<file path="src/rtl/uart_rx_fifo.sv">
// uart_rx_fifo: first-word-fall-through receive FIFO with sticky error flags and level/timeout IRQs.
// Define UART_RX_FIFO_TIMEOUT_EN to build the idle-with-data timeout counter.
module uart_rx_fifo #(
  parameter int DEPTH_LOG2 = 4
) (
  input  logic                  Clock,
  input  logic                  Reset,
  input  logic                  RxReady,
  input  logic [7:0]            RxData,
  input  logic                  RxParityErr,
  input  logic                  RxFrameErr,
  input  logic                  RdEn,
  input  logic                  Flush,
  input  logic                  ErrClr,
  input  logic [DEPTH_LOG2:0]   ThresholdLevel,
  input  logic [15:0]           TimeoutLimit,
  output logic [7:0]            RdData,
  output logic                  Empty,
  output logic                  Full,
  output logic [DEPTH_LOG2:0]   Count,
  output logic                  Overrun,
  output logic                  ParityErrFlag,
  output logic                  FrameErrFlag,
  output logic                  LevelIrq,
  output logic                  TimeoutIrq
);
  localparam int DEPTH = 1 << DEPTH_LOG2;
  localparam int CW    = DEPTH_LOG2 + 1;
  localparam logic [DEPTH_LOG2-1:0] PTR_ONE  = DEPTH_LOG2'(1);
  localparam logic [CW-1:0]         CNT_ONE  = CW'(1);
  localparam logic [CW-1:0]         CNT_FULL = CW'(DEPTH);

  logic [7:0]            mem_q [DEPTH];
  logic [DEPTH_LOG2-1:0] wr_ptr_q, wr_ptr_d;
  logic [DEPTH_LOG2-1:0] rd_ptr_q, rd_ptr_d;
  logic [CW-1:0]         count_q, count_d;
  logic                  overrun_q, overrun_d;
  logic                  parity_err_q, parity_err_d;
  logic                  frame_err_q, frame_err_d;
  logic                  level_irq_q, level_irq_d;
  logic                  empty, full, pop, push, drop;
  logic [CW-1:0]         threshold;

  assign empty = (count_q == '0);
  assign full  = (count_q == CNT_FULL);
  // A full FIFO still accepts a byte when the head leaves in the same cycle.
  assign pop   = RdEn & ~empty & ~Flush;
  assign push  = RxReady & (~full | (RdEn & ~empty)) & ~Flush;
  assign drop  = RxReady & full & ~RdEn;
  assign threshold = (ThresholdLevel == '0) ? CNT_ONE : ThresholdLevel;

  always_comb begin
    wr_ptr_d = wr_ptr_q;
    rd_ptr_d = rd_ptr_q;
    count_d  = count_q;
    if (Flush) begin
      wr_ptr_d = '0;
      rd_ptr_d = '0;
      count_d  = '0;
    end else begin
      if (push) wr_ptr_d = wr_ptr_q + PTR_ONE;
      if (pop)  rd_ptr_d = rd_ptr_q + PTR_ONE;
      if (push && !pop)      count_d = count_q + CNT_ONE;
      else if (pop && !push) count_d = count_q - CNT_ONE;
    end
  end

  // Sticky flags: a set event beats ErrClr; Flush only clears the overrun flag.
  always_comb begin
    overrun_d    = overrun_q;
    parity_err_d = parity_err_q;
    frame_err_d  = frame_err_q;
    if (ErrClr) begin
      overrun_d    = 1'b0;
      parity_err_d = 1'b0;
      frame_err_d  = 1'b0;
    end
    if (drop)        overrun_d    = 1'b1;
    if (RxParityErr) parity_err_d = 1'b1;
    if (RxFrameErr)  frame_err_d  = 1'b1;
    if (Flush)       overrun_d    = 1'b0;
    level_irq_d = (count_q >= threshold);
  end

  always_ff @(posedge Clock or negedge Reset) begin
    if (!Reset) begin
      wr_ptr_q     <= '0;
      rd_ptr_q     <= '0;
      count_q      <= '0;
      overrun_q    <= 1'b0;
      parity_err_q <= 1'b0;
      frame_err_q  <= 1'b0;
      level_irq_q  <= 1'b0;
    end else begin
      wr_ptr_q     <= wr_ptr_d;
      rd_ptr_q     <= rd_ptr_d;
      count_q      <= count_d;
      overrun_q    <= overrun_d;
      parity_err_q <= parity_err_d;
      frame_err_q  <= frame_err_d;
      level_irq_q  <= level_irq_d;
    end
  end

  always_ff @(posedge Clock) begin
    if (push) mem_q[wr_ptr_q] <= RxData;
  end

`ifdef UART_RX_FIFO_TIMEOUT_EN
  logic [15:0] idle_cnt_q, idle_cnt_d;
  logic        timeout_irq_q, timeout_irq_d;
  logic        activity;

  assign activity = push | pop | Flush;

  always_comb begin
    idle_cnt_d = idle_cnt_q;
    if (activity || empty)             idle_cnt_d = '0;
    else if (idle_cnt_q < TimeoutLimit) idle_cnt_d = idle_cnt_q + 16'd1;
    timeout_irq_d = timeout_irq_q;
    if (TimeoutLimit == '0 || activity)             timeout_irq_d = 1'b0;
    else if (!empty && idle_cnt_q == TimeoutLimit) timeout_irq_d = 1'b1;
  end

  always_ff @(posedge Clock or negedge Reset) begin
    if (!Reset) begin
      idle_cnt_q    <= '0;
      timeout_irq_q <= 1'b0;
    end else begin
      idle_cnt_q    <= idle_cnt_d;
      timeout_irq_q <= timeout_irq_d;
    end
  end

  assign TimeoutIrq = timeout_irq_q;
`else
  logic unused_timeout_limit;
  assign unused_timeout_limit = ^TimeoutLimit;
  assign TimeoutIrq = 1'b0;
`endif

  assign RdData        = mem_q[rd_ptr_q];
  assign Empty         = empty;
  assign Full          = full;
  assign Count         = count_q;
  assign Overrun       = overrun_q;
  assign ParityErrFlag = parity_err_q;
  assign FrameErrFlag  = frame_err_q;
  assign LevelIrq      = level_irq_q;
endmodule

</file>
<file path="config.mk">
export PLATFORM = ihp-sg13g2
export DESIGN_NAME = uart_rx_fifo
export DESIGN_NICKNAME = d
export VERILOG_FILES = /design/src/rtl/uart_rx_fifo.sv
export SDC_FILE = /design/constraint.sdc
export NUM_CORES = 1
export LEC_CHECK = 0
export BUFFER_PORTS_ARGS = -buffer_cell sg13g2_buf_2
export CORE_UTILIZATION = 54
export CTS_CLUSTER_DIAMETER = 60
export DETAILED_ROUTE_END_ITERATION = 10
export GPL_TIMING_DRIVEN = 0
export PLACE_DENSITY = 0.78
export SETUP_SLACK_MARGIN = 0.3
export SLEW_MARGIN = 30
export SYNTH_ARGS = -nofsm -noshare
export SYNTH_HDL_FRONTEND = slang
export SYNTH_SLANG_ARGS = --single-unit
</file>
<file path="constraint.sdc">
create_clock -name Clock -period 1.2 [get_ports Clock]
set_input_delay 0 -clock Clock [delete_from_list [all_inputs] [get_ports Clock]]
set_output_delay 0 -clock Clock [all_outputs]
set_load 0.1 [all_outputs]
</file>
==> flow_summary_export.csv, run 1 <==
group,metric,value,unit
hold_path,holdPathStages,6,
status,violations,"max-fanout violations, negative setup slack",
die,io_pins,57,
critical_path,worstPathArrival,1730,ps
placement,place_hpwl,17200,µm
synth,synthFlopType,"dfrbpq_1",
clock_tree,clk_latency,370,ps
critical_path,slowest_stage,"dfrbpq_2",
placement,io_buffer_count,29,
synth,synth_area_leaders,"dfrbpq_1, mux2_1, mux4_1, buf_1, buf_4",
critical_path,path_cells,"buf_8 -> buf_16 -> nor4_2 -> buf_2 -> buf_2 -> buf_8 -> buf_16 -> mux2_1 -> o21ai_1 -> nand4_1 -> nand3_1",
synth,synthTopCellsByCount,"dfrbpq_1, mux2_1, mux4_1",
layout,drive_above_1_share,23.8,%
synth,synth_area_leader_cell,"dfrbpq_1",
global_routing,antenna_found_initial,0,
placement,gp_congestion,0.515,
die,initial_utilization,55.4,%
critical_path,crit_start,"Count[0]",
route,first_pass_iters,5,
layout,utilization,78.0,%
route,drtIter0Drc,338,
sta,finClkSkew,8.45,ps
synth,synth.ff_latch_count,145,
sta,rsz0062_at_grt,"true",
layout,n_antenna_cell,0,
route,vias,5216,
global_routing,grt_overflow,0,
hold_path,min-delay-start,"ThresholdLevel[0]",
sta,drv_fanout,1,
critical_path,r2r_slack,-280,ps
clock_tree,numCtsBuffers,49,
route,drc,0,
critical_path,critPathTopFamily,"buffers and inverters",
sta,setup_viol,152,
route,detail_route.wirelength,28200,µm
critical_path,cp-end-kind,"register",
status,status,"finished with violations",
sta,setup_ws,-281,ps
die,die_area,36000,µm²
synth,synthCells,523,
global_routing,grt_usage,10.3,%
hold_path,hold_end,"LevelIrq",
clock_tree,ctsLongestPathBuffers,3,
synth,yosysWarningCount,1,
clock_tree,cts_tree,"done",
critical_path,critPathMaxFanout,7,
sta,max_freq,675,MHz
critical_path,critPathKind,"register to register",
global_routing,grt_pass1_vias,5356,
job,drv_cap,0,
synth,synth.most_common_cell,"dfrbpq_1",
power_and_ir_drop,p_leak,524,nW
clock_tree,clkTransAtPathRegs,30,ps
sta,slew_headroom,88.8,%
die,fp.dieH,190,µm
die,dieWidth,190,µm
critical_path,start_kind,"register",
synth,synthDistinctLibCells,36,
layout,areaGrowthSynthToFinish,40.8,%
route,routedWlPerCell,33.4,µm
critical_path,r2r_cells,11,
critical_path,slowest_delay,190,ps
hold_path,hold_class,"primary input to register",
clock_tree,clock-sinks,145,
sta,fin_hold_ws,23.1,ps
layout,final_nets,867,
placement,pre_cts_ws,-766,ps
sta,hold_viol_final,0,
power_and_ir_drop,power,0.0179,W
synth,syn_area_per_cell,24.7,µm²
die,num_rows,40,
clock_tree,htreeDepth,5,
sta,max_slew.worst_pin.slew,281,ps
critical_path,crit_required,1450,ps
sta,period_share,123,%
synth,synth_top_area_share,55.0,%
critical_path,r2r_end,"Count[2]",
die,tapCellCount,0,
power_and_ir_drop,vdd_drop_max,0.00730,V
route,via_per_inst,6.18,
critical_path,crit_buf_inv,6,
global_routing,grt_pass1_wl,40700,µm
global_routing,grt_max_degree,17,
synth,ys_seq_area_share,55.0,%
power_and_ir_drop,p_per_area,984,nW/µm²
clock_tree,clk_root_buffer_cell,"buf_8",
sta,layout_min_cycle_time,1480,ps
critical_path,reg2reg_from,"Count[0]",
route,ant_nets,0,
die,core_area,23300,µm²
synth,synth_area,12900,µm²
sta,slew_viol_final,0,
-- report_power, final --
group / internal (W) / switching [W]
clock: 0.00400 / 0.00178
combinational: 0.00254 / 0.00220
sequential: 0.00719 / 0.000187
-- sequential cells by signal, indices dropped and copies added (netlist names) --
name / count
mem_q: 128
Count: 5
rd_ptr_q: 4
LevelIrq: 1
wr_ptr_q: 4
ParityErrFlag: 1
Overrun: 1
FrameErrFlag: 1
-- layout by cell type, fill, tap and decap left out, types with 9 or more instances in the layout --
cell type        n
nor2_1          12
a21oi_2         10
mux2_1         136
dfrbpq_1       138
dlygate4sd3_1   22
buf_1           60
nand2_2         10
buf_8           80
buf_2           33
o21ai_1         10
tiehi          128
nand2_1          9
buf_16          37
mux4_1          34
inv_1           26
-- stage by stage --
stage	setup TNS, ps	instance area [µm²]	cells
after CTS	-16200	17800	822
after global routing	-36770	18200	844
final	-27450	18200	844
after global placement	-4930	14500	679
after detailed placement	-36670	14700	708
after floorplan	-9560	14200	650
-- worst min-delay path, stage by stage --
cell and delay (ps):
buf_2 60, nand2b_1 50, a21oi_2 70, o21ai_1 90, a221oi_1 40, a21oi_1 40
-- area by class of cell --
cell class                      instances  area (µm²)
Buffer                                 56        1040
Clock buffer                           50        1510
Clock inverter                         15        81.6
Fill cell                             748        5120
Inverter                               13        78.0
Multi-Input combinational cell        307        5270
Sequential cell                       145        7120
Tie cell                              129         936
Timing Repair Buffer                  129        2150
-- per-layer routing --
layer	vias up	GRT usage (%)	routed length, µm
Metal4	2	0.671	1180
Metal5	-	0	15
Metal1	2537	-	-
Metal2	2501	26.9	15600
Metal3	176	15.0	11300
-- worst max-delay path by stage --
stage / slack (ps) / depth (start not counted) / endpoint
floorplan: -150 / 8 / Count[1]
global placement: -100 / 7 / mem_q[7][0]
detailed placement: -770 / 9 / RdData[4]
CTS: -270 / 9 / RdData[4]
global route: -340 / 9 / RdData[4]
finish: -280 / 11 / Count[2]
-- logic make-up after synthesis --
group | share of synthesized area, %
muxes | 29.3
DFF | 55.0
and+or+nand+nor | 6.79
buffers and inverters | 5.09
AOI/OAI and AO/OA | 3.02
xor gates and xnor gates | 0.675
other | 0.112
-- timing repair --
| item | 4_1_cts | 5_1_grt |
|---|---|---|
| endpoints found under the setup margin | 153 | 153 |
| hold endpoints to repair | 72 | 0 |
| hold buffers | 22 | 0 |
| setup buffers | 27 | 22 |
| gates resized for setup | 114 | 28 |
| pin swaps | 22 | 18 |
No activity file was read; power rests on OpenSTA's default activity.
==> run 2, diff against run 1 <==
Settings changed: ABC_AREA set to 1, CORE_UTILIZATION 54 to 53, PLACE_DENSITY 0.78 to 0.77.
==> flow_summary_export.csv, run 2 <==
group,metric,value,unit
status,status,"finished with violations",
status,violations,"max-fanout violations, negative setup slack",
layout,largest_register_ffs,128,
critical_path,start_kind,"register",
layout,final_nets,1235,
layout,largest-register,"mem_q",
synth,synth.most_common_cell,"o21ai_1",
sta,slew_headroom,86.9,%
sta,drv_fanout,1,
placement,io_buffer_count,38,
die,die_area,35800,µm²
critical_path,path_cells,"buf_8 -> inv_8 -> buf_16 -> nor2_2 -> inv_4 -> buf_16 -> buf_16 -> nor2_2 -> nor3_2 -> a221oi_1 -> nor2_2 -> buf_8",
clock_tree,htreeDepth,5,
job,drv_cap,0,
global_routing,grt_overflow,0,
critical_path,crit_required,1200,ps
sta,max_freq,602,MHz
die,fp.dieH,189,µm
sta,tns,-35380,ps
layout,n_antenna_cell,0,
global_routing,grt_usage,13.2,%
placement,gp_congestion,0.469,
synth,synthCells,805,
critical_path,cp-end-kind,"output pin",
die,num_rows,40,
critical_path,critPathKind,"register to output pin",
synth,yosysWarningCount,1,
clock_tree,numCtsBuffers,49,
sta,rsz0062_at_grt,"true",
route,first_pass_iters,7,
global_routing,grt_pass1_vias,7143,
power_and_ir_drop,vdd_drop_max,0.0297,V
power_and_ir_drop,p_leak,446,nW
die,core_area,23200,µm²
synth,syn_area_per_cell,15.6,µm²
synth,synthDistinctLibCells,29,
synth,synthTopCellsByCount,"o21ai_1, nand2_1, dfrbpq_1",
sta,layout_min_cycle_time,1660,ps
power_and_ir_drop,p_per_area,940,nW/µm²
critical_path,worstPathArrival,1660,ps
route,vias,7987,
sta,setup_ws,-462,ps
die,dieWidth,189,µm
sta,hold_viol_final,0,
hold_path,hold_class,"primary input to register",
die,tapCellCount,0,
global_routing,grt_max_degree,17,
critical_path,slowest_delay,210,ps
synth,synth_area_leader_cell,"dfrbpq_1",
clock_tree,clock-sinks,145,
route,drc,0,
route,via_per_inst,6.60,
synth,ys_seq_area_share,56.4,%
global_routing,antenna_found_initial,0,
sta,slew_viol_final,0,
synth,synth_area_leaders,"dfrbpq_1, o21ai_1, nand2_1, nor2_1, inv_1",
layout,fillers,652,
critical_path,critPathMaxFanout,8,
synth,synth.ff_latch_count,145,
layout,drive_above_1_share,31.7,%
route,detail_route.wirelength,40900,µm
placement,place_hpwl,21600,µm
layout,layout_common_cells,"o21ai_1, dfrbpq_1, tiehi",
sta,max_slew.worst_pin.slew,328,ps
sta,finClkSkew,8.11,ps
die,initial_utilization,54.2,%
clock_tree,clk_root_buffer_cell,"buf_8",
layout,mostFrequentLayoutCell,"o21ai_1",
die,io_pins,57,
global_routing,grt_pass1_wl,52800,µm
power_and_ir_drop,power,0.0186,W
sta,period_share,138,%
route,routedWlPerCell,33.8,µm
clock_tree,clk_latency,370,ps
clock_tree,cts_tree,"done",
sta,fin_hold_ws,45.6,ps
critical_path,crit_buf_inv,7,
critical_path,slowest_stage,"a221oi_1",
critical_path,critPathTopFamily,"buffers and inverters",
route,drtIter0Drc,984,
sta,setup_viol,143,
clock_tree,clkTransAtPathRegs,20,ps
clock_tree,ctsLongestPathBuffers,3,
synth,synth_top_area_share,56.4,%
synth,synthFlopType,"dfrbpq_1",
route,ant_nets,0,
layout,areaGrowthSynthToFinish,56.7,%
synth,synth_area,12600,µm²
placement,pre_cts_ws,-631,ps
-- run 2: metal layers --
metal   wire length (µm)  up-vias  GRT usage, %
Metal5                43        -             0
Metal3             15800      734          19.4
Metal4              5530        8          1.11
Metal2             19500     3769          34.2
Metal1                 -     3476             -
-- run 2: power by group --
group	total [W]	switching [W]	internal, W
combinational	0.00511	0.00298	0.00213
clock	0.00588	0.00189	0.00399
sequential	0.00756	0.000274	0.00729
total	0.0186	0.00514	0.0134
-- run 2: repair_timing --
| item | 4_1_cts | 5_1_grt |
|---|---|---|
| hold buffers | 23 | 0 |
| resized for setup | 227 | 108 |
| setup endpoints to repair | 151 | 153 |
| hold endpoints to repair | 61 | 0 |
| pin swaps | 41 | 33 |
| setup buffers | 82 | 28 |
-- run 2: path summary, 6_finish.rpt --
| kind | from | end | slack (ps) | depth (start not counted) |
|---|---|---|---|---|
| min reg2reg | mem_q[5][0] | mem_q[5][0] | 290 | 2 |
| max reg2reg | Count[2] | Count[4] | -380 | 14 |
| min | Flush | rd_ptr_q[0] | 50 | 4 |
| max in group asynchronous | Reset | rd_ptr_q[0] | 480 | 4 |
| min in group asynchronous | Reset | Count[3] | 390 | 3 |
| max | rd_ptr_q[0] | RdData[3] | -460 | 12 |
-- run 2: cells by family after synthesis --
| logic type | share of synthesized area, % |
|---|---|
| AOI/OAI and AO/OA | 15.7 |
| xor gates and xnor gates | 0.230 |
| other | 0.115 |
| DFF | 56.4 |
| and+or+nand+nor | 22.3 |
| buffers and inverters | 5.24 |
-- run 2: stage by stage --
step | area (µm²) | std cells | util (%)
detailed placement | 14600 | 1014 | 63.0
CTS | 18800 | 1183 | 80.9
global placement | 14300 | 970 | 61.6
finish | 19700 | 1211 | 85.0
floorplan | 14000 | 932 | -
global route | 19700 | 1211 | 85.0
-- run 2: tightest hold or removal path, stage by stage --
cell	delay (ps)
buf_1	190
nor2_2	100
nand2_1	40
o21ai_1	40
-- run 2: cell type report --
class,count,area (µm²),share of cell area [%]
Buffer,46,809,4.10
Clock buffer,49,1500,7.62
Clock inverter,15,81.6,0.414
Inverter,52,345,1.75
Multi-Input combinational cell,560,5420,27.5
Sequential cell,145,7120,36.0
Tie cell,129,936,4.74
Timing Repair Buffer,215,3530,17.9
==> run 3, diff against run 2 <==
Settings changed: REMOVE_ABC_BUFFERS set to 1.
==> flow_summary_export.csv, run 3 (same netlist as run 2, synthesis figures left out) <==
group,metric,value,unit
status,status,"finished with violations",
status,violations,"max-fanout violations, negative setup slack",
route,drtIter0Drc,1030,
layout,largest-register,"mem_q",
clock_tree,clk_root_buffer_cell,"buf_8",
power_and_ir_drop,p_per_area,947,nW/µm²
critical_path,r2r_end,"Count[4]",
layout,areaGrowthSynthToFinish,54.2,%
die,fp.dieH,189,µm
sta,max_slew.worst_pin.slew,355,ps
die,core_area,23200,µm²
sta,finClkSkew,19.3,ps
sta,hold_viol_final,0,
die,tapCellCount,0,
sta,rsz0062_at_grt,"true",
route,detail_route.wirelength,44600,µm
placement,place_inst,1004,
layout,final_cells,1196,
die,io_pins,57,
route,via_per_inst,6.96,
global_routing,antenna_found_initial,0,
critical_path,reg2reg_from,"Count[1]",
sta,layout_min_cycle_time,1670,ps
sta,max_freq,598,MHz
hold_path,hold_class,"primary input to register",
placement,place_area,14100,µm²
clock_tree,cts_tree,"done",
layout,drive_above_1_share,32.1,%
layout,mostFrequentLayoutCell,"o21ai_1",
die,num_rows,40,
layout,layout_common_cells,"o21ai_1, dfrbpq_1, tiehi",
clock_tree,numCtsBuffers,49,
layout,stdcell_area,19400,µm²
power_and_ir_drop,p_leak,460,nW
sta,setup_ws,-473,ps
sta,setup_viol,143,
layout,n_antenna_cell,0,
critical_path,worstPathArrival,1670,ps
critical_path,critPathMaxFanout,6,
die,initial_utilization,54.2,%
critical_path,start_kind,"register",
placement,io_buffer_count,39,
sta,slew_headroom,85.8,%
global_routing,grt_pass1_wl,51800,µm
global_routing,grt_pass1_vias,7189,
route,drc,0,
critical_path,r2r_cells,14,
route,ant_nets,0,
clock_tree,clkTransAtPathRegs,30,ps
clock_tree,htreeDepth,5,
job,drv_cap,0,
critical_path,critPathKind,"register to output pin",
route,first_pass_iters,4,
clock_tree,clock-sinks,145,
placement,gp_congestion,0.452,
die,dieWidth,189,µm
hold_path,holdPathStages,6,
sta,period_share,139,%
critical_path,cp-end-kind,"output pin",
global_routing,grt_overflow,0,
critical_path,r2r_slack,-310,ps
power_and_ir_drop,vdd_drop_max,0.0291,V
layout,largest_register_ffs,128,
sta,slew_viol_final,0,
layout,final_nets,1220,
clock_tree,clk_latency,390,ps
route,routedWlPerCell,37.3,µm
critical_path,crit_required,1200,ps
clock_tree,ctsLongestPathBuffers,3,
hold_path,min-delay-start,"Flush",
sta,drv_fanout,1,
sta,tns,-27720,ps
global_routing,grt_usage,12.9,%
hold_path,hold_end,"Count[3]",
placement,place_hpwl,19500,µm
route,vias,8328,
die,die_area,35800,µm²
global_routing,grt_max_degree,17,
-- run 3: metal layers --
layer | vias to the layer above | track usage (%) | share of wire (%) | routed length [µm]
Metal1 | 3440 | - | - | -
Metal2 | 3976 | 31.9 | 44 | 19700
Metal3 | 875 | 18.4 | 38 | 17200
Metal4 | 37 | 3.26 | 17 | 7580
Metal5 | - | 0 | 0.46 | 207
-- run 3: per-stage QoR --
stage	setup slack, ps	util [%]	power, W	hold slack [ps]
finish	-473	83.6	0.0184	49.5
global route	-516	83.6	0.0188	40.5
CTS	-383	76.2	0.0171	-8.12
detailed placement	-950	60.6	0.0104	168
global placement	-1080	58.1	0.0103	165
floorplan	-591	-	0.00964	52.7
-- run 3: layout make-up --
type / instances / area [µm²]
multi-input combinational: 560 / 5480
inverter: 52 / 343
fill: 655 / 3800
timing repair buffer: 246 / 3950
clock buffer: 49 / 1500
sequential: 145 / 7120
tie: 129 / 936
clock inverter: 15 / 81.6
-- run 3: worst max-delay path by stage --
stage / cells after the start / from / slack [ps] / endpoint
5_1_grt: 10 / rd_ptr_q[2] / -520 / RdData[5]
3_3_place_gp: 6 / rd_ptr_q[2] / -1080 / RdData[5]
6_report: 10 / rd_ptr_q[2] / -470 / RdData[5]
3_5_place_dp: 12 / rd_ptr_q[0] / -950 / RdData[7]
4_1_cts: 11 / rd_ptr_q[1] / -380 / RdData[0]
2_1_floorplan: 6 / rd_ptr_q[2] / -590 / RdData[4]
-- run 3: worst max-delay path: stages, from the launching register on --
cell and delay (ps):
dfrbpq_2 190, buf_8 80, buf_1 80, buf_2 120, nor2_2 110, nor3_2 60
o21ai_1 80, o21ai_1 130, nor4_2 230, a21oi_2 90, buf_8 130
-- run 3: where the power goes --
group | internal (W) | switching (W) | total (W)
sequential | 0.00729 | 0.000312 | 0.00760
combinational | 0.00192 | 0.00295 | 0.00488
clock | 0.00399 | 0.00192 | 0.00592
total | 0.0132 | 0.00519 | 0.0184
-- run 3: repair_timing --
item,in CTS,in global routing
resized for setup,233,191
pin swaps,25,45
setup endpoints to repair,154,153
setup buffers,47,61
hold buffers,20,0
endpoints found under the hold margin,25,0
